`src/rtl/mult_div_sequencer_pkg.sv`:
```
`default_nettype none
// ============================================================================
// md_pkg : shared constants, op encodings and FSM states for mult_div_sequencer
// Revision: 1.0
// ============================================================================
package md_pkg;

  localparam int WIDTH = 32;
  localparam int CNT_W = 5;

  typedef enum logic [1:0] {
    MD_MULTU = 2'b00,
    MD_MULT  = 2'b01,
    MD_DIVU  = 2'b10,
    MD_DIV   = 2'b11
  } md_op_e;

  typedef enum logic [1:0] {
    ST_IDLE = 2'b00,
    ST_CALC = 2'b01,
    ST_FIX  = 2'b10,
    ST_DONE = 2'b11
  } md_state_e;

endpackage
`default_nettype wire

```
`src/rtl/mult_div_sequencer_if.sv`:
```
`default_nettype none
// ============================================================================
// mult_div_sequencer_if : core-side request/result bundle for the mult/div unit
// Revision: 1.0
// ============================================================================
interface mult_div_sequencer_if #(
  parameter int WIDTH = 32
);
  logic             MD_start;
  logic [1:0]       MD_op;
  logic [WIDTH-1:0] MD_IN_1;
  logic [WIDTH-1:0] MD_IN_2;
  logic             HI_write;
  logic             LO_write;
  logic [WIDTH-1:0] HILO_wdata;
  logic             MD_busy;
  logic             MD_done;
  logic             MD_div_zero;
  logic [WIDTH-1:0] HI;
  logic [WIDTH-1:0] LO;

  modport master (
    output MD_start, MD_op, MD_IN_1, MD_IN_2, HI_write, LO_write, HILO_wdata,
    input  MD_busy, MD_done, MD_div_zero, HI, LO
  );

  modport slave (
    input  MD_start, MD_op, MD_IN_1, MD_IN_2, HI_write, LO_write, HILO_wdata,
    output MD_busy, MD_done, MD_div_zero, HI, LO
  );
endinterface
`default_nettype wire

```
`src/rtl/mult_div_sequencer_cond_negate.sv`:
```
`default_nettype none
// ============================================================================
// md_cond_negate : combinational two's-complement negate when i_neg is set
// Revision: 1.0
// ============================================================================
module md_cond_negate #(
  parameter int W = 32
) (
  input  logic         i_neg,
  input  logic [W-1:0] i_a,
  output logic [W-1:0] o_y
);
  assign o_y = i_neg ? (~i_a + W'(1)) : i_a;
endmodule
`default_nettype wire

```
`src/rtl/mult_div_sequencer.sv`:
```
`default_nettype none
// ============================================================================
// mult_div_sequencer : 32-step shift-add multiply / restoring divide with HI/LO
// Revision: 1.0
// ============================================================================
module mult_div_sequencer
  import md_pkg::*;
#(
  parameter int WIDTH = md_pkg::WIDTH,
  parameter int CNT_W = md_pkg::CNT_W
) (
  input logic                 CLK,
  input logic                 RESET,
  mult_div_sequencer_if.slave bus
);

  md_state_e        state_q, state_d;
  logic [CNT_W-1:0] cnt_q, cnt_d;
  logic [WIDTH:0]   acc_q, acc_d;
  logic [WIDTH-1:0] q_q, q_d;
  logic [WIDTH-1:0] a_q, a_d;
  logic [WIDTH-1:0] hi_q, hi_d;
  logic [WIDTH-1:0] lo_q, lo_d;
  logic             is_div_q, is_div_d;
  logic             neg_res_q, neg_res_d;
  logic             neg_rem_q, neg_rem_d;
  logic             dz_q, dz_d;
  logic             busy_q, busy_d;
  logic             done_q, done_d;
  logic             div_zero_q, div_zero_d;

  md_op_e           w_op;
  logic             w_signed_op;
  logic             w_div_op;
  logic [WIDTH-1:0] w_mag1;
  logic [WIDTH-1:0] w_mag2;
  logic [WIDTH:0]   w_mul_add;
  logic [WIDTH:0]   w_mul_sum;
  logic [WIDTH:0]   w_div_shift;
  logic [WIDTH:0]   w_div_trial;
  logic [2*WIDTH-1:0] w_prod_fix;
  logic [WIDTH-1:0] w_rem_fix;

  assign w_op        = md_op_e'(bus.MD_op);
  assign w_signed_op = (w_op == MD_MULT) || (w_op == MD_DIV);
  assign w_div_op    = (w_op == MD_DIVU) || (w_op == MD_DIV);

  md_cond_negate #(.W(WIDTH)) u_mag1 (
    .i_neg (w_signed_op & bus.MD_IN_1[WIDTH-1]),
    .i_a   (bus.MD_IN_1),
    .o_y   (w_mag1)
  );

  md_cond_negate #(.W(WIDTH)) u_mag2 (
    .i_neg (w_signed_op & bus.MD_IN_2[WIDTH-1]),
    .i_a   (bus.MD_IN_2),
    .o_y   (w_mag2)
  );

  // The low half of the 64-bit negate is also the negated quotient for divides.
  md_cond_negate #(.W(2*WIDTH)) u_prod_fix (
    .i_neg (neg_res_q),
    .i_a   ({acc_q[WIDTH-1:0], q_q}),
    .o_y   (w_prod_fix)
  );

  md_cond_negate #(.W(WIDTH)) u_rem_fix (
    .i_neg (neg_rem_q),
    .i_a   (acc_q[WIDTH-1:0]),
    .o_y   (w_rem_fix)
  );

  assign w_mul_add   = q_q[0] ? {1'b0, a_q} : '0;
  assign w_mul_sum   = acc_q + w_mul_add;
  assign w_div_shift = {acc_q[WIDTH-1:0], q_q[WIDTH-1]};
  assign w_div_trial = w_div_shift - {1'b0, a_q};

  always_comb begin
    state_d   = state_q;
    cnt_d     = cnt_q;
    acc_d     = acc_q;
    q_d       = q_q;
    a_d       = a_q;
    hi_d      = hi_q;
    lo_d      = lo_q;
    is_div_d  = is_div_q;
    neg_res_d = neg_res_q;
    neg_rem_d = neg_rem_q;
    dz_d      = dz_q;

    case (state_q)
      ST_IDLE, ST_DONE: begin
        if (bus.MD_start) begin
          state_d   = ST_CALC;
          cnt_d     = '0;
          acc_d     = '0;
          a_d       = w_mag2;
          q_d       = w_mag1;
          is_div_d  = w_div_op;
          neg_res_d = w_signed_op & (bus.MD_IN_1[WIDTH-1] ^ bus.MD_IN_2[WIDTH-1]);
          neg_rem_d = w_signed_op & w_div_op & bus.MD_IN_1[WIDTH-1];
          dz_d      = w_div_op & (bus.MD_IN_2 == '0);
        end else begin
          state_d = ST_IDLE;
          if (bus.HI_write) hi_d = bus.HILO_wdata;
          if (bus.LO_write) lo_d = bus.HILO_wdata;
        end
      end
      ST_CALC: begin
        if (is_div_q) begin
          if (!w_div_trial[WIDTH]) begin
            acc_d = w_div_trial;
            q_d   = {q_q[WIDTH-2:0], 1'b1};
          end else begin
            acc_d = w_div_shift;
            q_d   = {q_q[WIDTH-2:0], 1'b0};
          end
        end else begin
          acc_d = {1'b0, w_mul_sum[WIDTH:1]};
          q_d   = {w_mul_sum[0], q_q[WIDTH-1:1]};
        end
        cnt_d = cnt_q + CNT_W'(1);
        if (cnt_q == CNT_W'(WIDTH - 1)) state_d = ST_FIX;
      end
      ST_FIX: begin
        // A zero divisor never fails the trial subtract, so the remainder
        // already equals the original dividend; only LO needs forcing.
        if (is_div_q) begin
          lo_d = dz_q ? '1 : w_prod_fix[WIDTH-1:0];
          hi_d = w_rem_fix;
        end else begin
          {hi_d, lo_d} = w_prod_fix;
        end
        state_d = ST_DONE;
      end
      default: state_d = ST_IDLE;
    endcase

    busy_d     = (state_d == ST_CALC) || (state_d == ST_FIX);
    done_d     = (state_d == ST_DONE);
    div_zero_d = (state_d == ST_DONE) && dz_q;
  end

  always_ff @(posedge CLK) begin
    if (RESET) begin
      state_q    <= ST_IDLE;
      cnt_q      <= '0;
      acc_q      <= '0;
      q_q        <= '0;
      a_q        <= '0;
      hi_q       <= '0;
      lo_q       <= '0;
      is_div_q   <= 1'b0;
      neg_res_q  <= 1'b0;
      neg_rem_q  <= 1'b0;
      dz_q       <= 1'b0;
      busy_q     <= 1'b0;
      done_q     <= 1'b0;
      div_zero_q <= 1'b0;
    end else begin
      state_q    <= state_d;
      cnt_q      <= cnt_d;
      acc_q      <= acc_d;
      q_q        <= q_d;
      a_q        <= a_d;
      hi_q       <= hi_d;
      lo_q       <= lo_d;
      is_div_q   <= is_div_d;
      neg_res_q  <= neg_res_d;
      neg_rem_q  <= neg_rem_d;
      dz_q       <= dz_d;
      busy_q     <= busy_d;
      done_q     <= done_d;
      div_zero_q <= div_zero_d;
    end
  end

  assign bus.MD_busy     = busy_q;
  assign bus.MD_done     = done_q;
  assign bus.MD_div_zero = div_zero_q;
  assign bus.HI          = hi_q;
  assign bus.LO          = lo_q;

endmodule
`default_nettype wire
```
`src/flat_wrapper.sv`:
```
// flat-port wrapper written by rule: the top's interface ports become plain ports
module mult_div_sequencer_flat import md_pkg::*;
#(
  parameter int WIDTH = md_pkg::WIDTH,
  parameter int CNT_W = md_pkg::CNT_W
)
  (CLK, RESET, bus_MD_start, bus_MD_op, bus_MD_IN_1, bus_MD_IN_2, bus_HI_write, bus_LO_write, bus_HILO_wdata, bus_MD_busy, bus_MD_done, bus_MD_div_zero, bus_HI, bus_LO);
  mult_div_sequencer_if #(.WIDTH(WIDTH)) bus_i ();
  input logic CLK;
  input logic RESET;
  input wire logic [$bits(bus_i.MD_start)-1:0] bus_MD_start;
  input wire logic [$bits(bus_i.MD_op)-1:0] bus_MD_op;
  input wire logic [$bits(bus_i.MD_IN_1)-1:0] bus_MD_IN_1;
  input wire logic [$bits(bus_i.MD_IN_2)-1:0] bus_MD_IN_2;
  input wire logic [$bits(bus_i.HI_write)-1:0] bus_HI_write;
  input wire logic [$bits(bus_i.LO_write)-1:0] bus_LO_write;
  input wire logic [$bits(bus_i.HILO_wdata)-1:0] bus_HILO_wdata;
  output wire logic [$bits(bus_i.MD_busy)-1:0] bus_MD_busy;
  output wire logic [$bits(bus_i.MD_done)-1:0] bus_MD_done;
  output wire logic [$bits(bus_i.MD_div_zero)-1:0] bus_MD_div_zero;
  output wire logic [$bits(bus_i.HI)-1:0] bus_HI;
  output wire logic [$bits(bus_i.LO)-1:0] bus_LO;
  assign bus_i.MD_start = bus_MD_start;
  assign bus_i.MD_op = bus_MD_op;
  assign bus_i.MD_IN_1 = bus_MD_IN_1;
  assign bus_i.MD_IN_2 = bus_MD_IN_2;
  assign bus_i.HI_write = bus_HI_write;
  assign bus_i.LO_write = bus_LO_write;
  assign bus_i.HILO_wdata = bus_HILO_wdata;
  assign bus_MD_busy = bus_i.MD_busy;
  assign bus_MD_done = bus_i.MD_done;
  assign bus_MD_div_zero = bus_i.MD_div_zero;
  assign bus_HI = bus_i.HI;
  assign bus_LO = bus_i.LO;
  mult_div_sequencer #(.WIDTH(WIDTH), .CNT_W(CNT_W)) u_core (.CLK(CLK), .RESET(RESET), .bus(bus_i));
endmodule
```
`config.mk`:
```
export PLATFORM = ihp-sg13g2
export DESIGN_NAME = mult_div_sequencer_flat
export DESIGN_NICKNAME = d
export VERILOG_FILES = /design/src/rtl/mult_div_sequencer_pkg.sv /design/src/rtl/mult_div_sequencer_if.sv /design/src/rtl/mult_div_sequencer_cond_negate.sv /design/src/rtl/mult_div_sequencer.sv /design/src/flat_wrapper.sv
export SDC_FILE = /design/constraint.sdc
export NUM_CORES = 1
export LEC_CHECK = 0
export BUFFER_PORTS_ARGS = -buffer_cell sg13g2_buf_1
export CAP_MARGIN = 20
export CORE_AREA = 18 18 320 263
export CTS_CLUSTER_SIZE = 5
export DETAILED_ROUTE_END_ITERATION = 8
export DIE_AREA = 0 0 338 281
export PLACE_DENSITY = 0.58
export SETUP_SLACK_MARGIN = 0.02
export SLEW_MARGIN = 0
export SYNTH_ARGS = -nofsm -noshare
export SYNTH_HDL_FRONTEND = slang
export SYNTH_SLANG_ARGS = --single-unit
```
`constraint.sdc`:
```
create_clock -name CLK -period 6.3 [get_ports CLK]
set_clock_uncertainty 0.05 [all_clocks]
set_input_delay 1.26 -clock CLK [delete_from_list [all_inputs] [get_ports CLK]]
set_output_delay 1.26 -clock CLK [all_outputs]
set_load 0.005 [all_outputs]
```
==> impl_results.md <==
* Share of cells above drive strength 1 at 2.66%
* LEAKAGE at 2630 nW
* Pre-antenna DRT Iters at 5
* Postcts setup bufs at 0
* Period minus WS final at 3640 ps
* Pwr dens at about 110 nW/um2
* Die area at roughly 95000 um2
* Uppermost layer routed: Metal5
* DR WL Metal4 at 2.89 mm
* Setup TNS at 0 ps
* H-tree levels at 5
* CP Max Fanout at 8
* Wire per inst at between 20 and 30 um
* Post-route Metal2 wirelength at roughly 36 mm
* Most used cell, CP: buf_1
* Startpoint types: flip-flop
* DR iter-0 viols at about 1000
* Tap Count at 0
* Setup Slack @ Placement at roughly 2500 ps
* Clk sink count at about 180
* Routed via count at between 15000 and 20000
* Slowest CP cell: nor4_1
* WP data arrival at approximately 3800 ps
* Worst-path clk slew at 20 ps
* #FFs+latches synth at 175
* Smallest setup slack after layout at roughly 2700 ps
* Synth Cell Area at around 29000 um2
* CP cell instances: buf_1 -> buf_1 -> buf_1 -> buf_1 -> a21oi_1 -> nor4_1 -> nand3b_1 -> a21oi_1 -> o21ai_1 -> a22oi_1 -> nand3_1 -> nor3_1 -> or3_1 -> a21o_1 -> a21oi_1 -> nor4_1 -> a21o_1
* Die Height at around 280 um
* Std-Cell Rows at 64
* Yosys top cell by area: dfrbpq_1
* Sequential share of the synthesized area at between 20% and 30%
* CP Capture Type: flip-flop
* Non-filler cells, final at approximately 2600
* CTS root buf: buf_16
* Number of buffers added on ports at 169
* TritonCTS buffer count at 49
* Post-DRT Antenna Nets at 0
* Hold WS at roughly 230 ps
* Crit-path max cell delay at about 300 ps
* Max-fanout violation count at 1
* Yosys warns at 1
* Initial antenna violation count at 0
* Status: finished with violations
* Critical Path RT at between 6000 and 7000 ps
* DRC viols at 0
* Total Power at roughly 3.7 mW
* Remaining Overflow, GRT at 0
* First-pass GRT wire length at around 120 mm
* Fin crit share at 57.8%
* Gpl congestion at between 0.5 and 0.6
* Crit Path Class: reg -> reg
* FMAX at approximately 270 MHz
* Clk buf depth at 3
* Failing checks: max-fanout violations
* Slew @ Worst Pin at between 500 and 600 ps
* RSZ-0062 raised after global routing: no
* Vias per cell at approximately 6.2
* # hold bufs at CTS at 0
* HP Class: reg -> reg
* CTS tree: built
* Vias in the first global route at about 17000
* Yosys top cell area share at slightly below 30%
* ANT cells at 0
* Chip width at 338 um
* Metal3 routed WL at roughly 39 mm
* Area of the core at 72900 um2
* Largest cells by area after synthesis: dfrbpq_1 (30%), xnor2_1 (8.0%), o21ai_1 (7.2%), nor2_1 (7.0%), a21oi_1 (6.7%)
* Synth cell types at 36
* Cts repair resizes at 0
* Area Overhead vs Synth at 13.4%
* GR Util All Layers at 10.5%
* Mapped Avg Cell Area at 12.5 um2
* Initial Utilization at approximately two fifths
* Final Hold Vio Count at 0
* Max-slew violations at 0
* I/O pins at 170
* Dpl hpwl at ~65 mm
* # Max-Cap Violations at 0
* # placed instances at 2565
* Final wirelength at slightly below 80 mm
* Pin count of the biggest net entering global routing at 17
* Worst slew margin at slightly below 80%
* Worst skew pair latency at approximately 310 ps
* Setup-failing EPs final at 0
* Max VDD drop at approximately 5.5 mV
* Fin nets at between 2000 and 3000
* Synth Instances at between 2000 and 2500
==> stage by stage <==
step	utilization (%)	area, um2
floorplan	-	30200
CTS	45.0	32800
global route	45.0	32800
detailed placement	41.8	30500
global placement	41.8	30500
finish	45.0	32800
==> flip-flops by register name, summed over array words and instances (netlist names), 2 cells and up <==
register / flops
u_core.a_q: 32
u_core.acc_q: 33
u_core.bus.HI: 32
u_core.bus.LO: 32
u_core.cnt_q: 5
u_core.q_q: 32
u_core.state_q: 2
==> routing by layer <==
metal   vias to the layer above  global-route usage [%]
Metal5                        -                       0
Metal4                        8                   0.175
Metal3                      428                    19.6
Metal2                     7495                    22.6
Metal1                     8291                       -
==> report_power, final <==
group          total, mW  internal [mW]  switching, mW
registers           1.64           1.59         0.0590
logic              0.501          0.187          0.314
clock network       1.59           1.13          0.456
==> kinds of logic (layout without fill, tap and decap cells) <==
logic type	Yosys count	after routing	share of synthesized area (%)
AOI/OAI and AO/OA	567	567	19.5
xor gates and xnor gates	237	237	11.9
buffers and inverters	398	547	10.4
DFF	175	175	29.7
muxes	31	31	1.95
other	1	175	0.0251
and+or+nand+nor	897	897	26.5
==> synth_stat cells <==
master,instances
a22oi_1,35
buf_8,5
a21oi_2,4
and3_1,8
a21oi_1,213
buf_1,234
nor2_2,3
a221oi_1,62
o21ai_1,230
nand4_1,20
inv_1,98
or2_1,18
nand3b_1,12
nor2_1,280
or3_1,9
nand2_1,208
or4_1,9
mux2_1,31
nor4_1,25
nor2b_1,51
inv_2,1
dfrbpq_1,175
and3_2,1
nand2b_1,56
and4_1,6
tiehi,1
buf_4,20
nor3_2,3
buf_2,40
and2_1,32
nor3_1,97
xnor2_1,159
nand3_1,50
a21o_1,23
xor2_1,78
nor4_2,9
==> cells in the final DEF (no fill, tap or decap), types with 32 or more instances in the layout <==
| cell type | Yosys | routed |
|---|---|---|
| buf_1 | 234 | 384 |
| nand3_1 | 50 | 50 |
| nor3_1 | 97 | 97 |
| nor2b_1 | 51 | 51 |
| a21oi_1 | 213 | 213 |
| o21ai_1 | 230 | 230 |
| inv_1 | 98 | 113 |
| buf_16 | 0 | 49 |
| xor2_1 | 78 | 78 |
| a221oi_1 | 62 | 62 |
| tiehi | 1 | 175 |
| nand2_1 | 208 | 208 |
| a22oi_1 | 35 | 35 |
| and2_1 | 32 | 32 |
| nand2b_1 | 56 | 56 |
| xnor2_1 | 159 | 159 |
| nor2_1 | 280 | 280 |
| dfrbpq_1 | 175 | 175 |
==> critical path: cells and delay by family (launching register included) <==
kind	cells	cell delay (ps)
and+or+nand+nor	6	1220
AOI/OAI and AO/OA	7	1130
buffers and inverters	4	830
DFF	1	280
==> worst paths after layout <==
kind / startpoint / end / slack [ps] / cells after the start
worst min register to register: u_core.cnt_q[4] / u_core.cnt_q[4] / 230 / 1
worst min-delay path: u_core.cnt_q[4] / u_core.cnt_q[4] / 230 / 1
worst max-delay path: u_core.q_q[0] / u_core.acc_q[20] / 2660 / 17
worst max register to register: u_core.q_q[0] / u_core.acc_q[20] / 2660 / 17
==> layout make-up <==
class / instances / area [um2]
fill: 4631 / 40100
multi-input combinational: 1732 / 17300
sequential: 175 / 8570
timing repair buffer: 384 / 2790
clock buffer: 49 / 2220
tie: 175 / 1270
inverter: 99 / 541
clock inverter: 15 / 81.6
Note: power is estimated with default switching activity, not from simulation.
